<file path="config.mk">
export PLATFORM = ihp-sg13g2
export DESIGN_NAME = fft_bin_trigger
export DESIGN_NICKNAME = d
export VERILOG_FILES = /design/src/rtl/fft_trig_pkg.sv /design/src/rtl/fft_bin_trigger_mag.sv /design/src/rtl/fft_bin_trigger.sv
export SDC_FILE = /design/constraint.sdc
export NUM_CORES = 1
export LEC_CHECK = 0
export BUFFER_PORTS_ARGS = -buffer_cell sg13g2_buf_2
export CORE_ASPECT_RATIO = 1.75
export CORE_UTILIZATION = 38
export DETAILED_ROUTE_END_ITERATION = 16
export PLACE_DENSITY_LB_ADDON = 0.15
export REMOVE_ABC_BUFFERS = 1
export SYNTH_ARGS = -nofsm -noshare
export SYNTH_HDL_FRONTEND = slang
export SYNTH_SLANG_ARGS = --single-unit
</file>
<file path="constraint.sdc">
create_clock -name clk -period 2.9 [get_ports clk]
set_input_delay 0 -clock clk [delete_from_list [all_inputs] [get_ports clk]]
set_output_delay 0 -clock clk [all_outputs]
set_load 0.02 [all_outputs]
</file>
<file path="src/rtl/fft_trig_pkg.sv">
// Shared constants for the FFT bin trigger: default frame geometry, FSM state
// encoding and the bin-window clamp bounds with their helper functions.
package fft_trig_pkg;

  localparam int FFT_POINTS = 64;
  localparam int COMP_W     = 16;

  // FSM state encoding
  localparam logic [1:0] ARMED   = 2'd0;
  localparam logic [1:0] CONFIRM = 2'd1;
  localparam logic [1:0] HOLDOFF = 2'd2;

  // Only the lower half of the spectrum may qualify for the window
  localparam int WIN_MIN = 0;
  localparam int WIN_MAX = 31;

  // Lower window bound: centre - offset, clamped at WIN_MIN
  function automatic logic [4:0] win_lo_of(input logic [3:0] freq, input logic [1:0] off);
    logic [4:0] centre;
    centre = {freq, 1'b0};
    return (centre >= {3'b000, off}) ? (centre - {3'b000, off}) : 5'(WIN_MIN);
  endfunction

  // Upper window bound: centre + offset, clamped at WIN_MAX
  function automatic logic [4:0] win_hi_of(input logic [3:0] freq, input logic [1:0] off);
    logic [5:0] total;
    total = {1'b0, freq, 1'b0} + {4'b0000, off};
    return (total > 6'(WIN_MAX)) ? 5'(WIN_MAX) : total[4:0];
  endfunction

endpackage

</file>
<file path="src/rtl/fft_bin_trigger_mag.sv">
// fft_mag_l1: two-stage L1 magnitude path. Stage 1 registers |re|, |im| and
// the beat sideband; stage 2 registers the running window peak together with
// the frame-end / malformed-frame flags for the frame the beat belongs to.
module fft_mag_l1 #(
  parameter int COMP_W = 16,
  parameter int IDX_W  = 6
) (
  input  logic                  clk,
  input  logic                  reset,
  input  logic                  beat_valid,
  input  logic [2*COMP_W-1:0]   beat_data,
  input  logic [IDX_W-1:0]      beat_idx,
  input  logic                  beat_last,
  input  logic [IDX_W-1:0]      win_lo,
  input  logic [IDX_W-1:0]      win_hi,
  output logic                  frame_end,
  output logic                  frame_bad,
  output logic [COMP_W:0]       win_peak
);
  import fft_trig_pkg::*;

  localparam logic [IDX_W-1:0] LAST_IDX = {IDX_W{1'b1}};

  // Unsigned magnitude of a two's complement value; the most negative value
  // maps to 2^(COMP_W-1), which still fits in COMP_W unsigned bits.
  function automatic logic [COMP_W-1:0] abs_u(input logic [COMP_W-1:0] v);
    return v[COMP_W-1] ? (~v + 1'b1) : v;
  endfunction

  logic                 s1_valid_reg;
  logic [IDX_W-1:0]     s1_idx_reg;
  logic                 s1_last_reg;
  logic [COMP_W:0]      mag_sum;
  logic                 in_win;
  logic [COMP_W:0]      peak_reg;
  logic [COMP_W:0]      peak_next;
  logic                 end_reg;
  logic                 bad_reg;

  // Component 0 is real, component 1 is imaginary
  for (genvar gi = 0; gi < 2; gi++) begin : g_abs
    logic [COMP_W-1:0] abs_reg;
    // Stage 1: register the magnitude of one component
    always_ff @(posedge clk) begin
      if (reset) abs_reg <= '0;
      else       abs_reg <= abs_u(beat_data[gi*COMP_W +: COMP_W]);
    end
  end

  // Stage 1: beat sideband follows the magnitudes
  always_ff @(posedge clk) begin
    if (reset) begin
      s1_valid_reg <= 1'b0;
      s1_idx_reg   <= '0;
      s1_last_reg  <= 1'b0;
    end else begin
      s1_valid_reg <= beat_valid;
      s1_idx_reg   <= beat_idx;
      s1_last_reg  <= beat_last;
    end
  end

  assign mag_sum = {1'b0, g_abs[0].abs_reg} + {1'b0, g_abs[1].abs_reg};
  assign in_win  = (s1_idx_reg >= win_lo) && (s1_idx_reg <= win_hi) &&
                   (s1_idx_reg <= IDX_W'(WIN_MAX));

  // Running window max, restarted by the first beat of every frame
  always_comb begin
    peak_next = peak_reg;
    if (s1_idx_reg == '0)
      peak_next = in_win ? mag_sum : '0;
    else if (in_win && (mag_sum > peak_reg))
      peak_next = mag_sum;
  end

  // Stage 2: register window peak and the frame-boundary verdict
  always_ff @(posedge clk) begin
    if (reset) begin
      peak_reg <= '0;
      end_reg  <= 1'b0;
      bad_reg  <= 1'b0;
    end else begin
      end_reg <= s1_valid_reg & s1_last_reg & (s1_idx_reg == LAST_IDX);
      bad_reg <= s1_valid_reg & (s1_last_reg ^ (s1_idx_reg == LAST_IDX));
      if (s1_valid_reg) peak_reg <= peak_next;
    end
  end

  assign frame_end = end_reg;
  assign frame_bad = bad_reg;
  assign win_peak  = peak_reg;

endmodule

</file>
<file path="src/rtl/fft_bin_trigger.sv">
// fft_bin_trigger: per-frame L1 window peak detector with a consecutive-hit
// trigger FSM. Build option FFT_TRIG_HOLDOFF_EN adds a HOLDOFF state that
// ignores HOLDOFF_FRAMES evaluated frames after each fire.
module fft_bin_trigger #(
  parameter int FFT_POINTS     = fft_trig_pkg::FFT_POINTS,
  parameter int COMP_W         = fft_trig_pkg::COMP_W,
  parameter int THRESH_SHIFT   = 12,
  parameter int FRAMES_REQ     = 2,
  parameter int HOLDOFF_FRAMES = 16
) (
  input  logic                clk,
  input  logic                reset,
  input  logic [2*COMP_W-1:0] s_tdata,
  input  logic                s_tvalid,
  input  logic                s_tlast,
  output logic                s_tready,
  input  logic [3:0]          frequency,
  input  logic [1:0]          offset,
  input  logic [3:0]          threshold,
  output logic                trigger,
  output logic                fft_data_ready,
  output logic [COMP_W:0]     peak_mag,
  output logic                frame_err
);
  import fft_trig_pkg::*;

  localparam int IDX_W = $clog2(FFT_POINTS);
  localparam logic [IDX_W-1:0] LAST_IDX = IDX_W'(FFT_POINTS - 1);

  logic               beat_acc;
  logic [IDX_W-1:0]   bin_idx_reg;
  logic [IDX_W-1:0]   win_lo_reg;
  logic [IDX_W-1:0]   win_hi_reg;
  logic [3:0]         thr_lat_reg;
  logic [3:0]         thr_s2_reg;
  logic               frame_end;
  logic               frame_bad;
  logic [COMP_W:0]    win_peak;
  logic [COMP_W:0]    thr_full;
  logic               hit;
  logic               fire;
  logic [1:0]         state_reg;
  logic [1:0]         state_next;
  logic [3:0]         cnt_reg;
  logic [3:0]         cnt_next;
  logic               trigger_reg;
  logic               ready_reg;
  logic               err_reg;
  logic [COMP_W:0]    peak_reg;

  assign s_tready = ~reset;
  assign beat_acc = s_tvalid & s_tready;

  // Bin counter: wraps after the last bin and resynchronises on any tlast
  always_ff @(posedge clk) begin
    if (reset)
      bin_idx_reg <= '0;
    else if (beat_acc)
      bin_idx_reg <= (s_tlast || bin_idx_reg == LAST_IDX) ? '0 : bin_idx_reg + 1'b1;
  end

  // Controls are captured at bin 0 so mid-frame changes wait for the next frame
  always_ff @(posedge clk) begin
    if (reset) begin
      win_lo_reg  <= '0;
      win_hi_reg  <= '0;
      thr_lat_reg <= '0;
    end else if (beat_acc && bin_idx_reg == '0) begin
      win_lo_reg  <= IDX_W'(win_lo_of(frequency, offset));
      win_hi_reg  <= IDX_W'(win_hi_of(frequency, offset));
      thr_lat_reg <= threshold;
    end
  end

  // Threshold delayed one stage so the compare still sees the finishing
  // frame's value after the next frame has latched its own at bin 0
  always_ff @(posedge clk) begin
    if (reset) thr_s2_reg <= '0;
    else       thr_s2_reg <= thr_lat_reg;
  end

  fft_mag_l1 #(
    .COMP_W (COMP_W),
    .IDX_W  (IDX_W)
  ) u_mag (
    .clk        (clk),
    .reset      (reset),
    .beat_valid (beat_acc),
    .beat_data  (s_tdata),
    .beat_idx   (bin_idx_reg),
    .beat_last  (s_tlast),
    .win_lo     (win_lo_reg),
    .win_hi     (win_hi_reg),
    .frame_end  (frame_end),
    .frame_bad  (frame_bad),
    .win_peak   (win_peak)
  );

  assign thr_full = (COMP_W+1)'(thr_s2_reg) << THRESH_SHIFT;
  assign hit      = (thr_s2_reg != 4'd0) && (win_peak >= thr_full);

`ifdef FFT_TRIG_HOLDOFF_EN
  localparam int HOLD_W = $clog2(HOLDOFF_FRAMES + 1);
  logic [HOLD_W-1:0] hold_cnt_reg;
  logic [HOLD_W-1:0] hold_cnt_next;
`endif

  // Trigger FSM, advanced only by well-formed frames
  always_comb begin
    state_next = state_reg;
    cnt_next   = cnt_reg;
    fire       = 1'b0;
`ifdef FFT_TRIG_HOLDOFF_EN
    hold_cnt_next = hold_cnt_reg;
`endif
    if (frame_end) begin
      case (state_reg)
        ARMED: begin
          if (hit) begin
            if (FRAMES_REQ == 1) begin
              fire = 1'b1;
            end else begin
              state_next = CONFIRM;
              cnt_next   = 4'd1;
            end
          end
        end
        CONFIRM: begin
          if (hit) begin
            if (cnt_reg + 4'd1 == 4'(FRAMES_REQ)) fire = 1'b1;
            else                                  cnt_next = cnt_reg + 4'd1;
          end else begin
            state_next = ARMED;
            cnt_next   = 4'd0;
          end
        end
`ifdef FFT_TRIG_HOLDOFF_EN
        HOLDOFF: begin
          if (hold_cnt_reg == HOLD_W'(HOLDOFF_FRAMES - 1)) begin
            state_next    = ARMED;
            hold_cnt_next = '0;
          end else begin
            hold_cnt_next = hold_cnt_reg + 1'b1;
          end
        end
`endif
        default: begin
          state_next = ARMED;
          cnt_next   = 4'd0;
        end
      endcase
      if (fire) begin
`ifdef FFT_TRIG_HOLDOFF_EN
        state_next    = HOLDOFF;
        hold_cnt_next = '0;
`else
        state_next = ARMED;
`endif
        cnt_next = 4'd0;
      end
    end
  end

  // Stage 3: FSM update and output pulses/peak
  always_ff @(posedge clk) begin
    if (reset) begin
      state_reg   <= ARMED;
      cnt_reg     <= 4'd0;
      trigger_reg <= 1'b0;
      ready_reg   <= 1'b0;
      err_reg     <= 1'b0;
      peak_reg    <= '0;
    end else begin
      state_reg   <= state_next;
      cnt_reg     <= cnt_next;
      trigger_reg <= fire;
      ready_reg   <= frame_end;
      err_reg     <= frame_bad;
      if (frame_end) peak_reg <= win_peak;
    end
  end

`ifdef FFT_TRIG_HOLDOFF_EN
  // Holdoff frame counter
  always_ff @(posedge clk) begin
    if (reset) hold_cnt_reg <= '0;
    else       hold_cnt_reg <= hold_cnt_next;
  end
`endif

  assign trigger        = trigger_reg;
  assign fft_data_ready = ready_reg;
  assign frame_err      = err_reg;
  assign peak_mag       = peak_reg;

endmodule

</file>
==> summary.md, run 1 <==
| Metric | Value |
|---|---|
| Port Buffers | 66 |
| Worst slew pin tran | 0.305 ns |
| CTS root buffer | buf_8 |
| Top cells by count, synth | dfrbpq_1, nand2_1, nor2_1, a21oi_1, o21ai_1 |
| Synth Instances | about 870 |
| Syn Area/Cell | approximately 14 sq um |
| Via density | roughly 5.5 |
| Crit-path max cell delay | roughly 0.22 ns |
| Fmax | roughly 400 MHz |
| Clock buffer count from CTS | 17 |
| Post-DP HPWL | around 16000 um |
| DR WL Metal3 | 8290 um |
| Unrepaired setup endpoints after global routing | false |
| Worst IR drop on VDD | ~0.015 V |
| Cell internal pwr | approximately 0.0031 W |
| Post-DP Area | 0.0136 sq mm |
| Die W | about 170 um |
| Vias in the first global route | 6044 |
| Setup TNS | 0 ns |
| Crit-path slowest cell | dfrbpq_1 |
| Pwr/cell area | around 250 mW/mm^2 |
| Row count | 62 |
| Gpl congestion | between 0.4 and 0.5 |
| Crit start category | register |
| Cells along the critical path | nor2_1 -> nor3_2 -> a221oi_1 -> nor4_2 -> o21ai_1 -> o21ai_1 -> xnor2_1 -> o21ai_1 -> nand2_1 -> a21oi_1 -> or3_1 -> a21oi_2 -> buf_1 -> o21ai_1 |
| Worst Path Arrival | roughly 2.7 ns |
| Psw | about 0.00067 W |
| Clock sink total | around 110 |
| Iteration-0 DRC Markers | around 320 |
| WL Metal4 | about 740 um |
| Failing checks | max-fanout violations |
| Post-synthesis sequential area ratio | a little over two fifths |
| IO Count | between 60 and 70 |
| Die area | approximately 0.047 sq mm |
| Worst skew pair latency | about 0.30 ns |
| Status | finished, violations left |
| Sw Ratio | 17.7% |
| Tmin final | between 2 and 2.5 ns |
| Crit. End Element | register |
| Ys flop type | dfrbpq_1 |
| DRC viols | 0 |
| CP Max Fanout | 8 |
| Area delta synth->final | 23.8% |
| Max Cap Viol | 0 |
| Worst hold path class | primary input to register |
| CP required | around 3.1 ns |
| Dominant cell type by area after synthesis | dfrbpq_1 |
| DP Cell Count | 1031 |
| # nets final | around 1200 |
| Post_cts resized | 0 |
| 1st-pass router iterations | 4 |
| Combinational share of power | ~11% |
| Most common cell in the netlist | dfrbpq_1 |
| H-Tree Depth | 4 |
| Most used cell, CP | o21ai_1 |
| Final setup vio count | 0 |
| Netlist cell types | 34 |
| Area contributors post-synth | dfrbpq_1, nand2_1, a21oi_1 |
| Slew margin rel. | 87.8% |
| Critical path's top delay family | compound AO/OA/AOI/OAI gates |
| Avg WL per Cell | between 15 and 20 um |
| GRT Total Usage | 6.19% |
| Starting density of the core | between 30 and 40% |
| Via count | between 6000 and 7000 |
| Worst-path clk slew | 0.03 ns |
| Metal2 wire length | 11900 um |
| WP buf/inv | 1 |
| Fin. max-slew vios | 0 |
| Pleak | between 1000 and 1500 nW |
| Max reg flops | 32 |
| Layout fillers | 1945 |
| Yosys warns | 1 |
| Clock network fraction of total power | between 30% and 40% |
| Total gr overflow | 0 |
| Largest net degree at the start of global routing | 17 |
| Initial antenna violation count | 0 |
| CTS tree | done |
| Max-fanout violation count | 1 |
| Seq cells post-synth | approximately 110 |
| Final Hold Vio Count | 0 |
| CORE AREA | roughly 0.032 sq mm |
| Post-route ant nets | 0 |
| First-pass GRT wire length | roughly 35000 um |
| Die Span Y | ~270 um |
| Synth Cell Area | between 0.01 and 0.015 sq mm |
| CP Class | register to register |
| Longest Clk Path Bufs | 2 |
| Layout Cells excl Fill | 1115 |
| Share of post-route cells with drive strength above 1 | 7.89% |
| Clock skew | between 0.004 and 0.005 ns |
| Total Routed Length | 20900 um |
| Num tapcells | 0 |
| Design area | roughly 0.015 sq mm |
| Synth top area share | between 40 and 50% |
| Final Cycle Share | a little under nine tenths |
| Diodes inserted | 0 |
| Flop pwr share | between 50 and 60% |
| Hold slack | 0.0339 ns |
[placed cells by master, fill, tap and decap left out, types with 19 or more instances in the layout]
cell           count
a21oi_1           76
and2_1            30
buf_1             48
buf_2             66
dfrbpq_1         108
dlygate4sd3_1     63
inv_1             40
nand2_1           99
nand2b_1          26
nand3_1           34
nor2_1            85
nor2b_1           33
nor3_1            48
nor4_1            19
o21ai_1           72
tiehi            108
xnor2_1           31
xor2_1            31
[layout make-up]
type                            count  area, sq um  area share (%)
Clock buffer                       17          749            4.88
Clock inverter                      4         21.8           0.142
Inverter                           36          196            1.28
Multi-Input combinational cell    665         6330            41.3
Sequential cell                   108         5290            34.5
Tie cell                          108          784            5.11
Timing Repair Buffer              177         1980            12.9
[per-stage QoR]
step	worst slack (ns)	utilization (%)	total power, W
after floorplan	0.403	-	0.00239
after global placement	0.485	42.6	0.00251
final	0.410	48.2	0.00380
after detailed placement	0.407	42.6	0.00251
after global routing	0.0484	48.2	0.00395
after CTS	0.386	48.2	0.00384
[worst register-to-register path: cells and delay by family, from the launching register on]
family                 cells  stage delay, ns
AO/OA/AOI/OAI              7            1.09
XOR/XNOR                   1            0.13
buffers and inverters      1            0.16
flip-flops                 1            0.22
AND/OR/NAND/NOR            5            0.74
[routing by layer]
layer	vias to the layer above	global-route usage [%]	part of all wire [%]
Metal3	148	8.97	40
Metal5	-	0	0
Metal2	2590	16.3	57
Metal4	0	0.167	3.5
Metal1	3405	-	-
[worst paths after layout]
| check | startpoint | to | slack [ns] | cells after the start |
|---|---|---|---|---|
| setup / recovery | u_mag.g_abs[1].abs_reg[2]$_SDFF_PP0_ | u_mag.win_peak[0]$_SDFFE_PP0P_ | 0.41 | 14 |
| hold / removal | reset | win_hi_reg[1]$_SDFFE_PP0P_ | 0.03 | 4 |
| setup reg to reg | u_mag.g_abs[1].abs_reg[2]$_SDFF_PP0_ | u_mag.win_peak[0]$_SDFFE_PP0P_ | 0.41 | 14 |
| hold reg to reg | u_mag.frame_bad$_SDFF_PP0_ | frame_err$_SDFF_PP0_ | 0.27 | 1 |
[repair_timing]
item                      in CTS  in global routing
hold endpoints to repair      53                  0
hold buffers                  63                  0
setup buffers                  0                  0
[power groups by stage]
stage	registers (W)	clock network, W	logic [W]
3_5_place_dp	0.00215	0	0.000358
2_1_floorplan	0.00214	0	0.000256
3_3_place_gp	0.00215	0	0.000357
5_1_grt	0.00214	0.00133	0.000480
6_report	0.00213	0.00125	0.000424
4_1_cts	0.00213	0.00128	0.000423
[cell families (layout without fill, tap and decap cells)]
family | after synthesis | after routing | synth area share (%)
DFF | 108 | 108 | 42.7
other | 1 | 108 | 0.0586
AOI/OAI and AO/OA | 188 | 188 | 14.9
xor gates and xnor gates | 62 | 62 | 7.26
muxes | 2 | 2 | 0.293
buffers and inverters | 98 | 234 | 6.16
and+or+nand+nor | 413 | 413 | 28.6
No activity file was read; power rests on OpenSTA's default activity.
==> inputs of run 2 (changes only) <==
BUFFER_PORTS_ARGS = -buffer_cell sg13g2_buf_4   (was -buffer_cell sg13g2_buf_2)
CTS_CLUSTER_DIAMETER = 80   (was default)
==> summary.md, run 2 (same netlist as run 1, synthesis figures left out) <==
| Metric | Value |
|---|---|
| Tmin final | between 2 and 3 ns |
| Worst slew pin tran | 0.328 ns |
| Unrepaired setup endpoints after global routing | false |
| Fmax | 399 MHz |
| CTS tree | done |
| CORE AREA | roughly 0.032 sq mm |
| Max-fanout violation count | 1 |
| Failing checks | max-fanout violations |
| Post-DP HPWL | roughly 17000 um |
| Worst R2R End | u_mag.win_peak[0]$_SDFFE_PP0P_ |
| Most frequent cells in the layout | dfrbpq_1, tiehi, nand2_1 |
| Crit. End Element | register |
| Cell internal pwr | roughly 0.0031 W |
| DP Cell Count | 1030 |
| Longest Clk Path Bufs | 2 |
| Worst-case reg-to-reg path depth | 15 |
| CP Class | register to register |
| Hold Path Stages | 3 |
| Die Span Y | around 270 um |
| Slew margin rel. | 86.9% |
| Setup TNS | 0 ns |
| Vias in the first global route | 5985 |
| Layout Cells excl Fill | about 1100 |
| Hold_sp | s_tdata[15] |
| Hold path endpoint | u_mag.g_abs[0].abs_reg[15]$_SDFF_PP0_ |
| IO Count | 67 |
| R2R setup slack | just under 0.4 ns |
| # nets final | roughly 1200 |
| Die area | 0.0470 sq mm |
| Post-CTS setup buffers | 0 |
| GRT Total Usage | about 6.3% |
| 1st-pass router iterations | 4 |
| Worst hold path class | primary input to register |
| Max Cap Viol | 0 |
| Worst skew pair latency | 0.30 ns |
| CTS root buffer | buf_8 |
| Combinational share of power | about 11% |
| Area delta synth->final | 26.3% |
| Final Hold Vio Count | 0 |
| First-pass GRT wire length | about 36000 um |
| Total gr overflow | 0 |
| Largest net degree at the start of global routing | 17 |
| Clock network fraction of total power | between 30% and 40% |
| Port Buffers | 66 |
| Pleak | approximately 1100 nW |
| Share of post-route cells with drive strength above 1 | around 8% |
| Total Routed Length | 21400 um |
| Worst IR drop on VDD | between 0.01 and 0.015 V |
| Via count | 6044 |
| Num tapcells | 0 |
| Clock skew | approximately 0.0065 ns |
| Worst-path clk slew | ~0.030 ns |
| Final Cycle Share | 86.5% |
| Clock sink total | 108 |
| Diodes inserted | 0 |
| Crit start category | register |
| Clock buffer count from CTS | 17 |
| Psw | ~0.00068 W |
| Die W | 172 um |
| Fin. max-slew vios | 0 |
| Starting density of the core | approximately two fifths |
| Gpl congestion | about 0.5 |
| Final setup vio count | 0 |
| DRC viols | 0 |
| Initial antenna violation count | 0 |
| Status | finished, violations left |
| Row count | 62 |
| Worst R2R Start | u_mag.g_abs[1].abs_reg[0]$_SDFF_PP0_ |
| Avg WL per Cell | ~19 um |
| Post-route ant nets | 0 |
| CP Max Fanout | 8 |
| H-Tree Depth | 4 |
| Flop pwr share | 55.8% |
| Pwr/cell area | between 200 and 250 mW/mm^2 |
| Via density | between 5 and 6 |
| Iteration-0 DRC Markers | 331 |
| Worst Path Arrival | ~2.7 ns |
| Sw Ratio | around 18% |
| Max reg flops | 32 |
| CP required | between 3 and 4 ns |
-- run 2: changes by cell type in the layout (fill, tap and decap cells not counted) --
cell | before | now
buf_4 | 0 | 66
buf_1 | 48 | 47
dlygate4sd3_1 | 63 | 60
buf_2 | 66 | 0
-- run 2: layout make-up --
type / count / area [sq um]
Tie cell: 108 / 784
Inverter: 36 / 196
Timing Repair Buffer: 173 / 2280
Clock buffer: 17 / 749
Multi-Input combinational cell: 665 / 6330
Sequential cell: 108 / 5290
Clock inverter: 4 / 21.8
Fill cell: 1935 / 16200
-- run 2: layer usage --
metal	vias to the layer above	track usage, %	routed length [um]
Metal1	3398	-	-
Metal2	2516	17.1	12500
Metal3	130	8.89	8240
Metal4	0	0.120	616
Metal5	-	0	0
-- run 2: timing repair --
item | 4_1_cts | 5_1_grt
hold buffers | 60 | 0
gates resized for setup | 0 | 0
setup endpoints to repair | 0 | 0
hold endpoints to repair | 53 | 0
-- run 2: critical path: stages (launching register included) --
cell and delay (ns):
dfrbpq_1 0.23, a22oi_1 0.10, o21ai_1 0.15, buf_1 0.16, a221oi_1 0.13, o21ai_1 0.18, a221oi_1 0.13, a221oi_1 0.27
nand3_1 0.13, o21ai_1 0.11, a21oi_1 0.06, a21oi_1 0.22, or3_1 0.15, a21oi_2 0.07, buf_1 0.16, o21ai_1 0.13
-- run 2: power groups by stage --
stage / clock [W] / sequential, W / combinational (W)
2_1_floorplan: 0 / 0.00214 / 0.000256
3_3_place_gp: 0 / 0.00215 / 0.000370
3_5_place_dp: 0 / 0.00215 / 0.000372
4_1_cts: 0.00130 / 0.00213 / 0.000433
5_1_grt: 0.00135 / 0.00214 / 0.000488
6_report: 0.00126 / 0.00213 / 0.000435
-- run 2: how the worst max path moves through the flow --
| stage | cells after the start | end | from |
|---|---|---|---|
| 5_1_grt | 15 | u_mag.win_peak[0]$_SDFFE_PP0P_ | u_mag.g_abs[1].abs_reg[0]$_SDFF_PP0_ |
| 4_1_cts | 15 | u_mag.win_peak[0]$_SDFFE_PP0P_ | u_mag.g_abs[1].abs_reg[0]$_SDFF_PP0_ |
| 6_report | 15 | u_mag.win_peak[0]$_SDFFE_PP0P_ | u_mag.g_abs[1].abs_reg[0]$_SDFF_PP0_ |
| 2_1_floorplan | 13 | u_mag.win_peak[0]$_SDFFE_PP0P_ | u_mag.g_abs[1].abs_reg[0]$_SDFF_PP0_ |
| 3_5_place_dp | 15 | u_mag.win_peak[0]$_SDFFE_PP0P_ | u_mag.g_abs[1].abs_reg[0]$_SDFF_PP0_ |
| 3_3_place_gp | 14 | u_mag.win_peak[4]$_SDFFE_PP0P_ | u_mag.g_abs[1].abs_reg[0]$_SDFF_PP0_ |
-- run 2: through the flow --
step	total power (W)	hold slack [ns]	cell area, sq um	utilization [%]	setup slack [ns]
floorplan	0.00239	0.0527	12600	-	0.403
global placement	0.00252	0.167	13900	43.7	0.498
detailed placement	0.00252	0.166	13900	43.7	0.420
CTS	0.00386	0.0614	15700	49.2	0.395
global route	0.00397	0.0758	15700	49.2	0.00425
finish	0.00382	0.0780	15700	49.2	0.393
==> inputs of run 3 (changes only) <==
RECOVER_POWER = 25   (was default)
==> summary.md, run 3 (same netlist as run 1, synthesis figures left out) <==
| Metric | Value |
|---|---|
| Status | finished, violations left |
| Failing checks | max-fanout violations |
| Via density | between 5 and 6 |
| Clock skew | 0.00645 ns |
| Crit. End Element | register |
| Most frequent cells in the layout | dfrbpq_1, tiehi, nand2_1 |
| Total Routed Length | between 20000 and 25000 um |
| Final setup vio count | 0 |
| Post-route ant nets | 0 |
| Port Buffers | 66 |
| Post-DP Area | 0.0139 sq mm |
| Post-CTS setup buffers | 0 |
| Avg WL per Cell | 19.2 um |
| Critical path's top delay family | compound AO/OA/AOI/OAI gates |
| Max Cap Viol | 0 |
| IO Count | 67 |
| Final Cycle Share | 86.7% |
| CP Max Fanout | 8 |
| Max reg flops | 32 |
| Crit-path max cell delay | around 0.27 ns |
| Pleak | ~1100 nW |
| Finished Core Util | roughly half |
| Die W | roughly 170 um |
| Initial antenna violation count | 0 |
| CORE AREA | 0.0318 sq mm |
| Clock buffer count from CTS | 17 |
| CP Class | register to register |
| Fmax | between 300 and 400 MHz |
| Vias in the first global route | 5985 |
| Design area | 0.0155 sq mm |
| Post-DP HPWL | between 15000 and 20000 um |
| Pwr/cell area | 247 mW/mm^2 |
| Share of post-route cells with drive strength above 1 | 5.94% |
| Starting density of the core | between 30% and 40% |
| Tmin final | 2.51 ns |
| Max-fanout violation count | 1 |
| Num tapcells | 0 |
| Layout fillers | roughly 1900 |
| Via count | around 6100 |
| Longest Clk Path Bufs | 2 |
| Die Span Y | about 270 um |
| CTS tree | done |
| Worst slew pin tran | approximately 0.33 ns |
| Iteration-0 DRC Markers | 310 |
| Largest net degree at the start of global routing | 17 |
| Diodes inserted | 0 |
| Die area | roughly 0.047 sq mm |
| Setup TNS | 0 ns |
| Row count | between 60 and 70 |
| CTS root buffer | buf_8 |
| Fin. max-slew vios | 0 |
| Total gr overflow | 0 |
| CP required | roughly 3 ns |
| Unrepaired setup endpoints after global routing | false |
| Cells along the critical path | a22oi_1 -> o21ai_1 -> buf_1 -> a221oi_1 -> o21ai_1 -> a221oi_1 -> a221oi_1 -> nand3_1 -> o21ai_1 -> a21oi_1 -> a21oi_1 -> or3_1 -> a21oi_2 -> buf_1 -> o21ai_1 |
| GRT Total Usage | 6.35% |
| Slew margin rel. | slightly below 90% |
| Most used cell, CP | o21ai_1 |
| First-pass GRT wire length | 35600 um |
| Worst IR drop on VDD | about 0.011 V |
| Final Hold Vio Count | 0 |
| Worst-path clk slew | ~0.03 ns |
| Crit-path slowest cell | a221oi_1 |
| # nets final | ~1200 |
| WP buf/inv | 2 |
| Worst hold path class | primary input to register |
| Worst skew pair latency | roughly 0.30 ns |
| Crit start category | register |
| Area delta synth->final | 25.1% |
| Worst Path Arrival | about 2.7 ns |
| H-Tree Depth | 4 |
| Hold slack | roughly 0.08 ns |
| Gpl congestion | 0.492 |
| DRC viols | 0 |
| Clock sink total | about 110 |
| 1st-pass router iterations | 5 |
-- run 3: cell types whose count changed in the layout (fill, tap and decap cells not counted) --
cell           before  now
buf_4              66   44
dlygate4sd2_1       0    1
buf_1              47   68
-- run 3: path summary, 6_finish.rpt --
kind	from	to	slack (ns)	depth (start not counted)
worst max-delay path	u_mag.g_abs[1].abs_reg[0]$_SDFF_PP0_	u_mag.win_peak[0]$_SDFFE_PP0P_	0.39	15
worst min-delay path	s_tdata[15]	u_mag.g_abs[0].abs_reg[15]$_SDFF_PP0_	0.08	3
worst max register to register	u_mag.g_abs[1].abs_reg[0]$_SDFF_PP0_	u_mag.win_peak[0]$_SDFFE_PP0P_	0.39	15
worst min register to register	u_mag.frame_bad$_SDFF_PP0_	frame_err$_SDFF_PP0_	0.27	1
-- run 3: cell type report --
| class | instances | area (sq um) | share of cell area (%) |
|---|---|---|---|
| multi-input cells | 665 | 6330 | 40.9 |
| inverters | 36 | 196 | 1.26 |
| tie cells | 108 | 784 | 5.06 |
| flip-flops and latches | 108 | 5290 | 34.1 |
| clock buffers | 17 | 749 | 4.83 |
| repair buffers | 173 | 2130 | 13.7 |
| clock inverters | 4 | 21.8 | 0.140 |
-- run 3: metrics by stage --
step | std cells | power (W) | setup slack (ns)
5_1_grt | 1111 | 0.00397 | 0.00425
4_1_cts | 1111 | 0.00386 | 0.395
6_report | 1111 | 0.00382 | 0.385
3_3_place_gp | 1030 | 0.00252 | 0.498
2_1_floorplan | 917 | 0.00239 | 0.403
3_5_place_dp | 1030 | 0.00252 | 0.420
-- run 3: what timing repair did --
action	4_1_cts	5_1_grt
resized for setup	0	0
hold buffers	60	0
hold endpoints to repair	53	0
-- run 3: layer usage --
layer	wire (um)	global-route usage, %	vias to the layer above
Metal5	1	0	-
Metal4	674	0.120	4
Metal3	8230	8.89	140
Metal2	12400	17.1	2525
Metal1	-	-	3396
-- run 3: tightest hold or removal path, stage by stage --
cell and delay [ns]:
buf_4 0.08, buf_1 0.15, and3_1 0.11
-- run 3: where the power goes --
part | switching [W] | internal (W)
Sequential | 0.0000427 | 0.00209
Combinational | 0.000216 | 0.000218
Clock | 0.000425 | 0.000830
Total | 0.000684 | 0.00314
